<file path="config.mk">
export PLATFORM = ihp-sg13g2
export DESIGN_NAME = if_fetch
export DESIGN_NICKNAME = d
export VERILOG_FILES = /design/src/rtl/if_fetch.sv
export SDC_FILE = /design/constraint.sdc
export NUM_CORES = 1
export LEC_CHECK = 0
export ABC_CLOCK_PERIOD_IN_PS = 1400
export BUFFER_PORTS_ARGS = -buffer_cell sg13g2_buf_2
export CAP_MARGIN = 5
export CORE_MARGIN = 22
export CORE_UTILIZATION = 48
export CTS_BUF_LIST = sg13g2_buf_16
export DETAILED_ROUTE_END_ITERATION = 16
export PLACE_DENSITY = 0.83
export SYNTH_ARGS = -nofsm -noshare
export SYNTH_HDL_FRONTEND = slang
export SYNTH_SLANG_ARGS = --single-unit
</file>
<file path="constraint.sdc">
create_clock -name clk -period 1.4 [get_ports clk]
set_input_delay 0.14 -clock clk [delete_from_list [all_inputs] [get_ports clk]]
set_output_delay 0.14 -clock clk [all_outputs]
set_load 0.01 [all_outputs]
</file>
<file path="src/rtl/if_fetch.sv">
// Instruction fetch stage: issues one request per instruction and holds the fetched word until decode takes it.
// Optional macro IF_ALIGN_CHECK_EN adds the if_misalign fault path for unaligned PCs.
module if_fetch (
   input  logic        clk,
   input  logic        reset,
   input  logic [31:0] pc,
   input  logic        redirect,
   output logic        imem_req,
   output logic [31:0] imem_addr,
   input  logic        imem_gnt,
   input  logic        imem_rvalid,
   input  logic [31:0] imem_rdata,
   input  logic        id_ready,
   output logic        if_valid,
   output logic [31:0] if_instr,
   output logic [31:0] if_pc,
   output logic [31:0] if_pc4,
   output logic        if_kernel,
   output logic        pc_hold,
   output logic [31:0] fetch_cnt
`ifdef IF_ALIGN_CHECK_EN
   ,
   output logic        if_misalign
`endif
);

   typedef enum logic [1:0] {S_IDLE, S_REQ, S_WAIT, S_FULL} state_t;

   state_t      state_q, state_d;
   logic        drop_q, drop_d;
   logic [31:0] req_pc_q, req_pc_d;
   logic        valid_q, valid_d;
   logic [31:0] instr_q, instr_d;
   logic [31:0] ipc_q, ipc_d;
   logic [31:0] ipc4_q, ipc4_d;
   logic        kernel_q, kernel_d;
   logic [31:0] cnt_q, cnt_d;
   logic        mis_q, mis_d;
   logic        pc_unaligned;

`ifdef IF_ALIGN_CHECK_EN
   assign pc_unaligned = (pc[1:0] != 2'b00);
`else
   logic pc_lo_unused;
   assign pc_lo_unused = ^pc[1:0];
   assign pc_unaligned = 1'b0;
`endif

   assign imem_addr = {1'b0, pc[30:2], 2'b00};
   assign imem_req  = !reset && (state_q == S_REQ) && !pc_unaligned;
   assign pc_hold   = reset || !((state_q == S_FULL) && id_ready);

   always_comb begin
      state_d  = state_q;
      drop_d   = drop_q;
      req_pc_d = req_pc_q;
      valid_d  = valid_q;
      instr_d  = instr_q;
      ipc_d    = ipc_q;
      ipc4_d   = ipc4_q;
      kernel_d = kernel_q;
      cnt_d    = cnt_q;
      mis_d    = mis_q;
      case (state_q)
         S_IDLE: state_d = S_REQ;
         S_REQ: begin
            if (pc_unaligned) begin
               // Fault is reported through the normal FULL handshake so decode sees it in order.
               valid_d  = 1'b1;
               mis_d    = 1'b1;
               instr_d  = 32'd0;
               ipc_d    = pc;
               ipc4_d   = {pc[31], pc[30:0] + 31'd4};
               kernel_d = pc[31];
               state_d  = S_FULL;
            end else if (imem_gnt) begin
               req_pc_d = pc;
               drop_d   = redirect;
               state_d  = S_WAIT;
            end
         end
         S_WAIT: begin
            if (imem_rvalid) begin
               if (drop_q || redirect) begin
                  drop_d  = 1'b0;
                  state_d = S_REQ;
               end else begin
                  valid_d  = 1'b1;
                  mis_d    = 1'b0;
                  instr_d  = imem_rdata;
                  ipc_d    = req_pc_q;
                  ipc4_d   = {req_pc_q[31], req_pc_q[30:0] + 31'd4};
                  kernel_d = req_pc_q[31];
                  state_d  = S_FULL;
               end
            end else if (redirect) begin
               drop_d = 1'b1;
            end
         end
         S_FULL: begin
            if (redirect) begin
               valid_d = 1'b0;
               mis_d   = 1'b0;
               state_d = S_REQ;
            end else if (id_ready) begin
               valid_d = 1'b0;
               mis_d   = 1'b0;
               cnt_d   = cnt_q + 32'd1;
               state_d = S_REQ;
            end
         end
         default: state_d = S_IDLE;
      endcase
   end

   always_ff @(posedge clk) begin
      if (reset) begin
         state_q  <= S_IDLE;
         drop_q   <= 1'b0;
         req_pc_q <= 32'd0;
         valid_q  <= 1'b0;
         instr_q  <= 32'd0;
         ipc_q    <= 32'd0;
         ipc4_q   <= 32'd0;
         kernel_q <= 1'b0;
         cnt_q    <= 32'd0;
         mis_q    <= 1'b0;
      end else begin
         state_q  <= state_d;
         drop_q   <= drop_d;
         req_pc_q <= req_pc_d;
         valid_q  <= valid_d;
         instr_q  <= instr_d;
         ipc_q    <= ipc_d;
         ipc4_q   <= ipc4_d;
         kernel_q <= kernel_d;
         cnt_q    <= cnt_d;
         mis_q    <= mis_d;
      end
   end

   assign if_valid  = valid_q;
   assign if_instr  = instr_q;
   assign if_pc     = ipc_q;
   assign if_pc4    = ipc4_q;
   assign if_kernel = kernel_q;
   assign fetch_cnt = cnt_q;
`ifdef IF_ALIGN_CHECK_EN
   assign if_misalign = mis_q;
`else
   logic mis_unused;
   assign mis_unused = mis_q;
`endif

endmodule

</file>
==> results.rst, run 1 <==
.. list-table::
   :header-rows: 1

   * - Metric
     - Value
   * - Outcome
     - finished, violations left
   * - Violations in the final reports
     - max-fanout violations
   * - Routed length per placed instance
     - 25.3 microns
   * - Yosys top cell by area
     - dfrbpq_1
   * - Required time of the critical path
     - 1570 ps
   * - Arr. time, crit path
     - 1500 ps
   * - Max frequency
     - 750 MHz
   * - Critical Path End Type
     - flop
   * - Avg Synthesized Cell Area
     - 16.5 sq um
   * - Effective utilization at floorplan
     - 0.485
   * - Clock buffers created by TritonCTS
     - 49
   * - Kind of critical path
     - flop to flop
   * - Buffers from clock root to sink, at most
     - 3
   * - Total detailed-routing wirelength
     - 33.4 mm
   * - Clock tree from TritonCTS
     - done
   * - Crit path max-delay cell type
     - nand4_1
   * - Setup slack at placement
     - 22.9 ps
   * - Top cells by area, synth
     - dfrbpq_1, nand2_1, a21oi_1
   * - Post-synthesis to final-layout area growth
     - 40.5%
   * - Proportion of power drawn by combinational gates
     - 0.033
   * - Max Slew Vio Count
     - 0
   * - Gate count after technology mapping
     - 852
   * - Final Instance Count excl. Fillers
     - 1,320
   * - Total inserted antenna cells
     - 0
   * - Area fraction of the dominant cell type after synthesis
     - 0.559
   * - Largest incremental delay on the critical path
     - 190 ps
   * - Detailed Place HPWL
     - 26.0 mm
   * - Depth of the CTS H-tree
     - 5
   * - Final instance area
     - 0.0198 sq mm
   * - Num ports
     - 234
   * - Final setup vio count
     - 0
   * - Placement Cell Area
     - 0.0173 sq mm
   * - Maximum clock skew at final layout
     - 14.5 ps
   * - Most common library cell in the layout ignoring fill and taps
     - buf_2
   * - Pin count of the biggest net entering global routing
     - 17
   * - Number of fillers in the final layout
     - 1,349
   * - Final period demand of the worst path
     - 1330 ps
   * - Summed negative setup slack over all endpoints
     - 0 ps
   * - Overall via count from detail_route
     - 6,987
   * - Die Footprint
     - 0.0464 sq mm
   * - Via count of the first global-routing pass
     - 7,011
   * - Source-to-sink clock delay at the later pin of the worst-skew pair
     - 290 ps
   * - Total placed cells including tap cells
     - 1,254
   * - PwrDens
     - 691 mW/mm^2
   * - Number of routed nets with antenna violations
     - 0
   * - Clock share of power
     - 0.501
   * - Worst hold-check slack
     - 22.0 ps
   * - Global-route usage over all layers
     - 0.0948
   * - Count of final hold-check violations
     - 0
   * - Worst IR Drop VDD
     - 12.5 mV
   * - Net switching component of the power
     - 0.00212 W
   * - Area of the core
     - 0.0291 sq mm
   * - Flop pwr share
     - 0.465
   * - GR Overflow Total
     - 0
   * - Switching share of total power
     - 0.155
   * - # nets final
     - 1,391
   * - Number of antenna violations at the first check in global routing
     - 0
   * - Number of storage elements in the synthesis netlist
     - 161
   * - # clock sinks
     - 161
   * - Type of element launching the critical path
     - flop
   * - Count of unresolved DRC violations after routing
     - 0
   * - Portion of the post-synthesis area used by sequential elements
     - 0.559
   * - Std-Cell Rows
     - 45
   * - Cell chain of the critical path
     - nand4_1 -> buf_1 -> nor3_2 -> buf_1 -> nand4_1 -> mux2_1 -> nor2b_1
   * - Max-fanout violation count
     - 1
   * - Number of detailed-routing iterations run before antenna repair
     - 5
   * - First-pass GRT wire length
     - 49.7 mm
   * - Yosys synthesis warning count
     - 1
   * - Tapcell Cnt
     - 0
   * - Per-cell via count in the routed design
     - 5.29
   * - Path class of the lowest-slack min-delay path
     - primary input to flop
   * - Static Leak
     - 726 nW
   * - Critical path fanouts, max
     - 5
   * - Total of buffers placed on input and output ports
     - 230
   * - Final worst-path setup slack
     - 66.0 ps
   * - Floorplan die height
     - 215 microns
   * - Commonest non-fill, non-tap cells in the layout
     - buf_2, nand2_1, tiehi, dfrbpq_1, a21oi_1
   * - Final weighted congestion of routability-driven global placement
     - 0.561
   * - CTS clock-pin slew for the worst setup and hold paths
     - 20 ps
   * - Slew HR
     - 0.904
   * - Synth Flop Type
     - dfrbpq_1
   * - Synthesized cell area
     - 0.0141 sq mm
   * - Share of the cycle needed by the critical path after routing
     - 0.953
   * - Synth cell types
     - 33
   * - Share of cells above drive strength 1
     - 0.232
   * - Maximum capacitance violations
     - 0
   * - Initial detailed-routing violation count
     - 442
   * - Die boundary width
     - 215 microns
   * - Actual transition at the worst max-transition pin
     - 241 ps
   * - Cell-internal power
     - 0.0116 W
   * - Clock Root Buffer
     - buf_16
## what timing repair did
action,4_1_cts,5_1_grt
hold buffers,0,10
gates resized for setup,0,8
setup endpoints to repair,0,73
hold endpoints to repair,0,10
setup buffers,0,6
## power groups by stage
| stage | combinational, W | clock [W] | sequential, W |
|---|---|---|---|
| after floorplan | 0.000255 | 0 | 0.00641 |
| after global placement | 0.000416 | 0 | 0.00641 |
| after detailed placement | 0.000423 | 0 | 0.00642 |
| after CTS | 0.000427 | 0.00691 | 0.00637 |
| after global routing | 0.000509 | 0.00713 | 0.00638 |
| final | 0.000456 | 0.00687 | 0.00638 |
## cells in the mapped netlist (6+ instances only)
cell type and n:
nand3_1 28, nor2_1 60, nor2b_1 9, inv_1 7, mux2_1 7, xnor2_1 12
nand4_1 27, nor3_1 16, a21oi_1 116, nand2_1 199, nand2b_1 7, dfrbpq_1 161
and2_1 13, o21ai_1 26, xor2_1 34, buf_2 6, buf_1 86
## final timing paths
kind / startpoint / endpoint / slack, ps / cells after the start
setup reg to reg: req_pc_q[5] / if_pc4[24] / 70 / 7
hold / removal: imem_rdata[27] / if_instr[27] / 20 / 3
hold reg to reg: req_pc_q[1] / if_pc[1] / 290 / 2
setup / recovery: req_pc_q[5] / if_pc4[24] / 70 / 7
## through the flow
step / power (W) / util
detailed placement: 0.00684 / 0.596
CTS: 0.0137 / 0.673
floorplan: 0.00666 / -
finish: 0.0137 / 0.682
global route: 0.0140 / 0.682
global placement: 0.00683 / 0.596
## per-layer routing
metal | share of wire | routed length (microns) | track usage
Metal2 | 0.54 | 18200 | 0.246
Metal3 | 0.43 | 14200 | 0.143
Metal4 | 0.029 | 978 | 0.00205
Metal5 | 0.00015 | 5 | 0
## logic make-up after synthesis
group                     after synthesis  share of synthesized area
and+or+nand+nor                       380                      0.221
DFF                                   161                      0.559
AOI/OAI and AO/OA                     147                     0.0958
buffers and inverters                 109                     0.0659
xor gates and xnor gates               46                     0.0474
muxes                                   7                    0.00901
other                                   2                    0.00103
## worst max-delay path, delay by kind of cell (launching register included)
| family | cells | cell delay [ps] |
|---|---|---|
| muxes | 1 | 170 |
| buffers and inverters | 2 | 320 |
| and+or+nand+nor | 4 | 540 |
| DFF | 1 | 180 |
## state kept, by name, summed over array words and instances (netlist names)
signal     count
fetch_cnt     32
if_instr      32
req_pc_q      32
if_pc         31
if_pc4        30
state_q        2
drop_q         1
if_valid       1
## area by class of cell
class / count / area [sq um] / share of cell area
inverters: 7 / 38.1 / 0.00192
repair buffers: 358 / 3190 / 0.161
flip-flops and latches: 161 / 7890 / 0.398
multi-input cells: 580 / 5280 / 0.267
tie cells: 164 / 1190 / 0.0601
clock buffers: 49 / 2220 / 0.112
clock inverters: 1 / 5.44 / 0.000275
Power figures use the tool's default switching activity.
==> run 2, diff against run 1 <==
==> config.mk (replaced) <==
export PLATFORM = ihp-sg13g2
export DESIGN_NAME = if_fetch
export DESIGN_NICKNAME = d
export VERILOG_FILES = /design/src/rtl/if_fetch.sv
export SDC_FILE = /design/constraint.sdc
export NUM_CORES = 1
export LEC_CHECK = 0
export ABC_AREA = 1
export ABC_CLOCK_PERIOD_IN_PS = 1400
export CAP_MARGIN = 5
export CORE_MARGIN = 22
export CORE_UTILIZATION = 55
export CTS_BUF_LIST = sg13g2_buf_16
export CTS_CLUSTER_DIAMETER = 200
export DETAILED_ROUTE_END_ITERATION = 16
export DONT_BUFFER_PORTS = 1
export PLACE_DENSITY = 0.82
export SYNTH_ARGS = -nofsm -noshare
export SYNTH_HDL_FRONTEND = slang
export SYNTH_SLANG_ARGS = --single-unit
==> run 2 against run 1 <==
Compared with the run above: the flow finishes with violations (max-fanout violations, negative setup slack); area after synthesis fell by 6.6%; via count rose by 7.6%; critical endpoint is now fetch_cnt[25]; non-clock buffer count fell by 72; fmax fell by 32%; die area fell by 15%; flip-flop and latch count did not move; critical path depth rose by 12; count of clock-buffer cells in the layout did not move.
==> results.rst, run 2 <==
.. list-table::
   :header-rows: 1

   * - Metric
     - Value
   * - Cell-internal power
     - 0.0120 W (+3.4%)
   * - Max Slew Vio Count
     - 0 (unchanged)
   * - Avg Synthesized Cell Area
     - 16.7 sq um (+0.64%)
   * - Top cell types by occurrence after synthesis
     - dfrbpq_1, a21oi_1, o21ai_1
   * - Share of the cycle needed by the critical path after routing
     - 1.41 (+0.454)
   * - Crit path max-delay cell type
     - dfrbpq_2
   * - Global-route usage over all layers
     - 0.120 (+0.0256)
   * - Overall via count from detail_route
     - 7,517 (+7.6%)
   * - Effective utilization at floorplan
     - 0.564 (+0.0786)
   * - Net switching component of the power
     - 0.00252 W (+19%)
   * - Gr busiest metal
     - Metal2
   * - Tapcell Cnt
     - 0 (unchanged)
   * - Buffers from clock root to sink, at most
     - 3 (unchanged)
   * - Type of element launching the critical path
     - flop
   * - Depth of the CTS H-tree
     - 5 (unchanged)
   * - Utilization after layout
     - 0.827 (+0.146)
   * - Portion of the post-synthesis area used by sequential elements
     - 0.599 (+0.0393)
   * - Via count of the first global-routing pass
     - 7,108 (+1.4%)
   * - Num ports
     - 234 (unchanged)
   * - Violations in the final reports
     - max-fanout violations, negative setup slack
   * - Capture endpoint of the worst hold path
     - req_pc_q[0]
   * - First-pass GRT wire length
     - 53.5 mm (+7.6%)
   * - Arr. time, crit path
     - 2110 ps (+610 ps)
   * - Die boundary width
     - 199 microns (-7.7%)
   * - Maximum capacitance violations
     - 0 (unchanged)
   * - Worst reg2reg path endpoint
     - fetch_cnt[25]
   * - Required time of the critical path
     - 1550 ps (-20 ps)
   * - PwrDens
     - 750 mW/mm^2 (+8.4%)
   * - Number of detailed-routing iterations run before antenna repair
     - 5 (unchanged)
   * - Cell chain of the critical path
     - nand2_2 -> nor3_2 -> nand2_2 -> inv_2 -> nand2_2 -> nor2b_2 -> nand2_2 -> nor2b_2 -> nand2b_1 -> nor2b_2 -> nand2_2 -> nor2b_2 -> nand2_2 -> nor2_2 -> nand2_2 -> nor2b_2 -> buf_1 -> nor2_1 -> nor3_1
   * - Critical path buffers and inverters
     - 2 (unchanged)
   * - Final weighted congestion of routability-driven global placement
     - 0.573 (+2.1%)
   * - Yosys synthesis warning count
     - 1 (unchanged)
   * - Total detailed-routing wirelength
     - 38.6 mm (+16%)
   * - Count of final hold-check violations
     - 0 (unchanged)
   * - Floorplan die height
     - 199 microns (-7.7%)
   * - Critical Path End Type
     - flop
   * - Critical hold path startpoint
     - pc[0]
   * - Slew HR
     - 0.903 (-0.00101)
   * - Path class of the lowest-slack min-delay path
     - primary input to flop
   * - Clock buffers created by TritonCTS
     - 49 (unchanged)
   * - Metal4 wirelength from detailed routing
     - 3.46 mm (+250%)
   * - Most common library cell in the layout ignoring fill and taps
     - tiehi
   * - Clock Root Buffer
     - buf_16
   * - Pin count of the biggest net entering global routing
     - 39 (+22)
   * - Clock share of power
     - 0.481 (-0.020)
   * - Clock tree from TritonCTS
     - done
   * - Number of fillers in the final layout
     - 736 (-45%)
   * - Share of cells above drive strength 1
     - 0.159 (-0.0726)
   * - Number of routed nets with antenna violations
     - 0 (unchanged)
   * - Summed negative setup slack over all endpoints
     - -11,900 ps (-11,900 ps)
   * - Outcome
     - finished, violations left
   * - Synthesized cell area
     - 0.0132 sq mm (-6.6%)
   * - Proportion of power drawn by combinational gates
     - 0.054 (+0.021)
   * - CTS clock-pin slew for the worst setup and hold paths
     - 20 ps (about the same)
   * - Static Leak
     - 447 nW (-38%)
   * - # nets final
     - 1,281 (-7.9%)
   * - Most Frequent Cell on Critical Path
     - nand2_2
   * - Final setup vio count
     - 66 (+66)
   * - Worst path top cell family by delay
     - simple AND/OR/NAND/NOR gates
   * - RSZ-0062 raised after global routing
     - true
   * - Source-to-sink clock delay at the later pin of the worst-skew pair
     - 290 ps (about the same)
   * - Max frequency
     - 508 MHz (-32%)
   * - Kind of critical path
     - flop to flop
   * - Global Route Metal3 Usage
     - 0.168 (+0.0245)
   * - GR Overflow Total
     - 0 (unchanged)
   * - Startpoint of the worst register-to-register path
     - state_q[1]
   * - Metal2 demand-to-capacity share in global routing
     - 0.327 (+0.0807)
   * - Count of unresolved DRC violations after routing
     - 0 (unchanged)
   * - Die Footprint
     - 0.0395 sq mm (-15%)
   * - Flop pwr share
     - 0.466 (about the same)
   * - Area of the core
     - 0.0234 sq mm (-20%)
   * - Largest incremental delay on the critical path
     - 190 ps (about the same)
   * - Yosys top cell by area
     - dfrbpq_1
   * - Total of buffers placed on input and output ports
     - 0 (-100%)
   * - Maximum clock skew at final layout
     - 10.4 ps (-4.07 ps)
   * - Per-cell via count in the routed design
     - 6.20 (+17%)
   * - Length of routed wiring on Metal2
     - 19.8 mm (+8.9%)
   * - Gate count after technology mapping
     - 791 (-7.2%)
   * - Routed length per placed instance
     - 31.8 microns (+26%)
   * - Logic depth of the worst register-to-register path
     - 19 (+12)
   * - Std-Cell Rows
     - 40 (-11%)
   * - Initial detailed-routing violation count
     - 880 (+99%)
   * - Combined area of the multi-input logic cells
     - 0.00443 sq mm (-16%)
   * - Reg2Reg Setup Slack
     - -570 ps (-640 ps)
   * - Metal4 demand-to-capacity share in global routing
     - 0.00658 (+0.00453)
   * - Commonest non-fill, non-tap cells in the layout
     - tiehi, buf_1, dfrbpq_1, a21oi_1, o21ai_1
   * - Worst IR Drop VDD
     - 17.2 mV (+38%)
   * - Top cells by area, synth
     - dfrbpq_1, a21oi_1, o21ai_1
   * - Number of antenna violations at the first check in global routing
     - 0 (unchanged)
   * - Synth Flop Type
     - dfrbpq_1
   * - Actual transition at the worst max-transition pin
     - 244 ps (+2.54 ps)
   * - Seq. cell area
     - 0.00789 sq mm (about the same)
   * - Total inserted antenna cells
     - 0 (unchanged)
   * - Final Instance Count excl. Fillers
     - 1,212 (-8.2%)
   * - Final period demand of the worst path
     - 1970 ps (+635 ps)
   * - Critical path fanouts, max
     - 4 (-1)
   * - Total placed cells including tap cells
     - 1,038 (-17%)
   * - # clock sinks
     - 161 (unchanged)
   * - Number of stages on the worst hold path
     - 2 (-1)
   * - Final worst-path setup slack
     - -569 ps (-635 ps)
   * - Area fraction of the dominant cell type after synthesis
     - 0.599 (+0.0393)
   * - Number of storage elements in the synthesis netlist
     - 161 (unchanged)
   * - Routed length on Metal3
     - 15.3 mm (+7.6%)
   * - Post-synthesis to final-layout area growth
     - 46.7%
   * - Most used standard cell by instance count after synthesis
     - dfrbpq_1
   * - Synth cell types
     - 27 (-18%)
   * - Switching share of total power
     - 0.174 (+0.0191)
   * - Max-fanout violation count
     - 2 (+1)
   * - Detailed Place HPWL
     - 22.5 mm (-14%)
[run 2: cell types whose count changed after synthesis, moves of 11 or more]
cell     delta
a21oi_1    +19
nand4_1    -18
nand3_1    -20
nand2_1   -174
and2_1     -11
inv_1      +89
xor2_1     -34
nor3_1     +19
o21ai_1   +102
[run 2: area by class of cell]
cell class,count,area share
clock buffers,49,0.115
tie cells,164,0.0616
clock inverters,3,0.000845
multi-input cells,452,0.229
flip-flops and latches,161,0.408
inverters,97,0.0285
repair buffers,286,0.157
[run 2: repair_timing]
| item | in CTS | in global routing |
|---|---|---|
| endpoints found under the hold margin | 97 | 35 |
| hold buffers | 65 | 2 |
| resized for setup | 38 | 62 |
| setup buffers | 89 | 36 |
| pin swaps | 19 | 34 |
| endpoints found under the setup margin | 38 | 137 |
[run 2: worst reg2reg max path, stage by stage (launching register included)]
cell and delay (ps):
dfrbpq_2 190, nand2_2 60, nor3_2 150, nand2_2 90, inv_2 50, nand2_2 70
nor2b_2 80, nand2_2 70, nor2b_2 80, nand2b_1 100, nor2b_2 80, nand2_2 70
nor2b_2 70, nand2_2 70, nor2_2 100, nand2_2 110, nor2b_2 110, buf_1 100
nor2_1 50, nor3_1 120
[run 2: how the worst max path moves through the flow]
stage	start	to	slack, ps	depth (start not counted)
finish	state_q[1]	fetch_cnt[25]	-570	19
global route	state_q[1]	fetch_cnt[25]	-720	19
CTS	req_pc_q[3]	if_pc4[27]	-350	12
detailed placement	req_pc_q[3]	if_pc4[30]	-370	13
global placement	req_pc_q[3]	if_pc4[30]	-260	13
floorplan	req_pc_q[2]	if_pc4[30]	-460	13
[run 2: kinds of logic after synthesis]
family | share of synthesized area
flops | 0.599
compound gates | 0.185
xor+xnor | 0.0176
other cells | 0.00110
simple gates | 0.113
buf+inv | 0.0837
[run 2: per-layer routing]
metal	part of all wire	vias to the layer above
Metal5	0.0012	-
Metal2	0.51	3575
Metal4	0.090	8
Metal1	-	3431
Metal3	0.40	503
[run 2: power groups by stage]
stage / Clock (W) / Combinational [W] / Sequential [W]
2_1_floorplan: 0 / 0.000408 / 0.00673
5_1_grt: 0.00716 / 0.000855 / 0.00677
3_3_place_gp: 0 / 0.000530 / 0.00678
4_1_cts: 0.00689 / 0.000691 / 0.00675
3_5_place_dp: 0 / 0.000552 / 0.00679
6_report: 0.00696 / 0.000780 / 0.00675
[run 2: metrics by stage]
stage	hold slack, ps	power [W]	worst slack [ps]	area, sq um
detailed placement	225	0.00734	-375	15200
CTS	-93.2	0.0143	-353	19200
finish	8.52	0.0145	-569	19300
global placement	220	0.00731	-257	15200
floorplan	239	0.00714	-461	14400
global route	6.51	0.0148	-720	19300
==> run 3, diff against run 2 <==
--- a/config.mk
+++ b/config.mk
@@ -6,15 +6,15 @@
 export NUM_CORES = 1
 export LEC_CHECK = 0
 export ABC_AREA = 1
-export ABC_CLOCK_PERIOD_IN_PS = 1400
+export ABC_CLOCK_PERIOD_IN_PS = 2000
 export CAP_MARGIN = 5
 export CORE_MARGIN = 22
-export CORE_UTILIZATION = 55
+export CORE_UTILIZATION = 61
 export CTS_BUF_LIST = sg13g2_buf_16
 export CTS_CLUSTER_DIAMETER = 200
 export DETAILED_ROUTE_END_ITERATION = 16
 export DONT_BUFFER_PORTS = 1
-export PLACE_DENSITY = 0.82
+export PLACE_DENSITY = 0.86
 export SYNTH_ARGS = -nofsm -noshare
 export SYNTH_HDL_FRONTEND = slang
 export SYNTH_SLANG_ARGS = --single-unit
==> constraint.sdc (replaced) <==
create_clock -name clk -period 2 [get_ports clk]
set_input_delay 0.2 -clock clk [delete_from_list [all_inputs] [get_ports clk]]
set_output_delay 0.2 -clock clk [all_outputs]
set_load 0.01 [all_outputs]
==> run 3 against run 2 <==
Compared with the run above: the flow finishes with violations (max-fanout violations); global-route usage down 1.8 points; via count shrank 22%; sequential share of layout area increased by 5.9 points; count of clock-buffer cells in the layout unchanged; largest power group unchanged; sequential power shrank 30%; setup slack gained 660 ps; routed wire length decreased by 26%; hold slack gained 13 ps; critical endpoint is now if_pc4[19]; first-iteration DRC count fell by 61%.
==> results.rst, run 3 (synthesized netlist as in run 2, its figures left out) <==
.. list-table::
   :header-rows: 1

   * - Metric
     - Value
   * - Outcome
     - finished, violations left
   * - Violations in the final reports
     - max-fanout violations
   * - GR Overflow Total
     - 0 (unchanged)
   * - Pin count of the biggest net entering global routing
     - 37 (-5.1%)
   * - Tapcell Cnt
     - 0 (unchanged)
   * - Maximum clock skew at final layout
     - 4.70 ps (-5.70 ps)
   * - Die Footprint
     - 0.0365 sq mm (-7.7%)
   * - # clock sinks
     - 161 (unchanged)
   * - Max Slew Vio Count
     - 0 (unchanged)
   * - Actual transition at the worst max-transition pin
     - 288 ps (+44.2 ps)
   * - Clock Root Buffer
     - buf_16
   * - Required time of the critical path
     - 2160 ps (+610 ps)
   * - Initial detailed-routing violation count
     - 343 (-61%)
   * - Max-fanout violation count
     - 1 (-1)
   * - Floorplan die height
     - 191 microns (-3.9%)
   * - Std-Cell Rows
     - 38 (-5.0%)
   * - Arr. time, crit path
     - 2060 ps (-50 ps)
   * - Static Leak
     - 395 nW (-12%)
   * - Total of buffers placed on input and output ports
     - 0 (unchanged)
   * - Buffers from clock root to sink, at most
     - 3 (unchanged)
   * - Commonest non-fill, non-tap cells in the layout
     - tiehi, dfrbpq_1, a21oi_1, o21ai_1, inv_1
   * - Per-cell via count in the routed design
     - 5.71 (-7.9%)
   * - Number of antenna violations at the first check in global routing
     - 0 (unchanged)
   * - Slew HR
     - 0.885 (-0.0176)
   * - Clock buffers created by TritonCTS
     - 49 (unchanged)
   * - Final instance area
     - 0.0169 sq mm (-13%)
   * - Via count of the first global-routing pass
     - 5,738 (-19%)
   * - Most common library cell in the layout ignoring fill and taps
     - tiehi
   * - Count of unresolved DRC violations after routing
     - 0 (unchanged)
   * - Number of detailed-routing iterations run before antenna repair
     - 4 (-1)
   * - Worst IR Drop VDD
     - 13.0 mV (-24%)
   * - Effective utilization at floorplan
     - 0.626 (+0.0627)
   * - Final setup vio count
     - 0 (-100%)
   * - Routed length on Metal3
     - 13.0 mm (-15%)
   * - Num ports
     - 234 (unchanged)
   * - Maximum capacitance violations
     - 0 (unchanged)
   * - Kind of critical path
     - flop to flop
   * - Total inserted antenna cells
     - 0 (unchanged)
   * - Utilization after layout
     - 0.803 (-0.0237)
   * - Area of the core
     - 0.0210 sq mm (-10%)
   * - Max frequency
     - 525 MHz (+3.4%)
   * - Share of the cycle needed by the critical path after routing
     - 0.952 (-0.454)
   * - Final weighted congestion of routability-driven global placement
     - 0.587 (+2.5%)
   * - Metal4 wirelength from detailed routing
     - 716 microns (-79%)
   * - Critical Path End Type
     - flop
   * - Depth of the CTS H-tree
     - 5 (unchanged)
   * - Die boundary width
     - 191 microns (-3.9%)
   * - First-pass GRT wire length
     - 41.9 mm (-22%)
   * - Detailed Place HPWL
     - 21.3 mm (-5.2%)
   * - Count of final hold-check violations
     - 0 (unchanged)
   * - Post-synthesis to final-layout area growth
     - 28.3%
   * - RSZ-0062 raised after global routing
     - true
   * - Path class of the lowest-slack min-delay path
     - primary input to flop
   * - Critical path fanouts, max
     - 4 (unchanged)
   * - CTS clock-pin slew for the worst setup and hold paths
     - 20 ps (about the same)
   * - PwrDens
     - 584 mW/mm^2 (-22%)
   * - Routed length per placed instance
     - 27.6 microns (-13%)
   * - Worst hold-check slack
     - 21.5 ps (+12.9 ps)
   * - Number of routed nets with antenna violations
     - 0 (unchanged)
   * - Share of cells above drive strength 1
     - 0.0785 (-0.0808)
   * - Placement Cell Area
     - 0.0143 sq mm (-5.9%)
   * - Length of routed wiring on Metal2
     - 14.8 mm (-25%)
   * - Type of element launching the critical path
     - flop
   * - Overall via count from detail_route
     - 5,895 (-22%)
   * - Source-to-sink clock delay at the later pin of the worst-skew pair
     - 280 ps (about the same)
   * - # nets final
     - 1,103 (-14%)
   * - Global-route usage over all layers
     - 0.102 (-0.0182)
   * - Clock tree from TritonCTS
     - done
   * - Total detailed-routing wirelength
     - 28.5 mm (-26%)
   * - Final period demand of the worst path
     - 1900 ps (-64.8 ps)
==> run 3: per-stage QoR <==
step | setup slack, ps | power, W | instances | TNS (ps)
after detailed placement | -75.4 | 0.00509 | 943 | -164
after global routing | -119 | 0.0101 | 1032 | -713
after global placement | 38.5 | 0.00508 | 943 | 0
after CTS | 3.20 | 0.00988 | 1001 | 0
final | 95.7 | 0.00987 | 1032 | 0
after floorplan | 118 | 0.00499 | 953 | 0
==> run 3: worst max-delay path, cell delays in order (launching register included) <==
cell and delay, ps:
dfrbpq_2 200, nand2_2 80, nor3_2 140, nand4_1 190, nor3_2 160, buf_1 130
nand2_1 120, nor2_2 110, nand3_1 140, nor3_2 160, nand3_1 160, xnor2_1 130
a21oi_1 70
==> run 3: area by class of cell <==
cell class                 instances  area, sq um
multi-input combinational        452         4200
fill                             760         4130
clock buffer                      49         2220
tie                              164         1190
inverter                          97          530
timing repair buffer             108          862
sequential                       161         7890
clock inverter                     1         5.44
==> run 3: path summary, 6_finish.rpt <==
kind / slack, ps / cells past startpoint / to / from
worst max-delay path: 100 / 12 / if_pc4[19] / req_pc_q[2]
worst max register to register: 100 / 12 / if_pc4[19] / req_pc_q[2]
worst min-delay path: 20 / 2 / req_pc_q[2] / pc[2]
worst min register to register: 290 / 2 / req_pc_q[1] / req_pc_q[1]
==> run 3: timing repair <==
action                                  CTS  global route
endpoints found under the setup margin    9            15
gates cloned                              0             0
pin swaps                                 3            13
hold endpoints to repair                 40             1
resized for setup                         2             6
hold buffers                              5             1
setup buffers                             3            24
==> run 3: where the power goes <==
part,switching [W],internal [W]
combinational,0.000262,0.000115
sequential,0.000114,0.00461
clock,0.00123,0.00354
==> run 3: per-layer routing <==
layer   vias up  share of wire  global-route usage
Metal5        -              0                   0
Metal4        0          0.025             0.00271
Metal3      143           0.45               0.162
Metal2     2697           0.52               0.255
Metal1     3055              -                   -
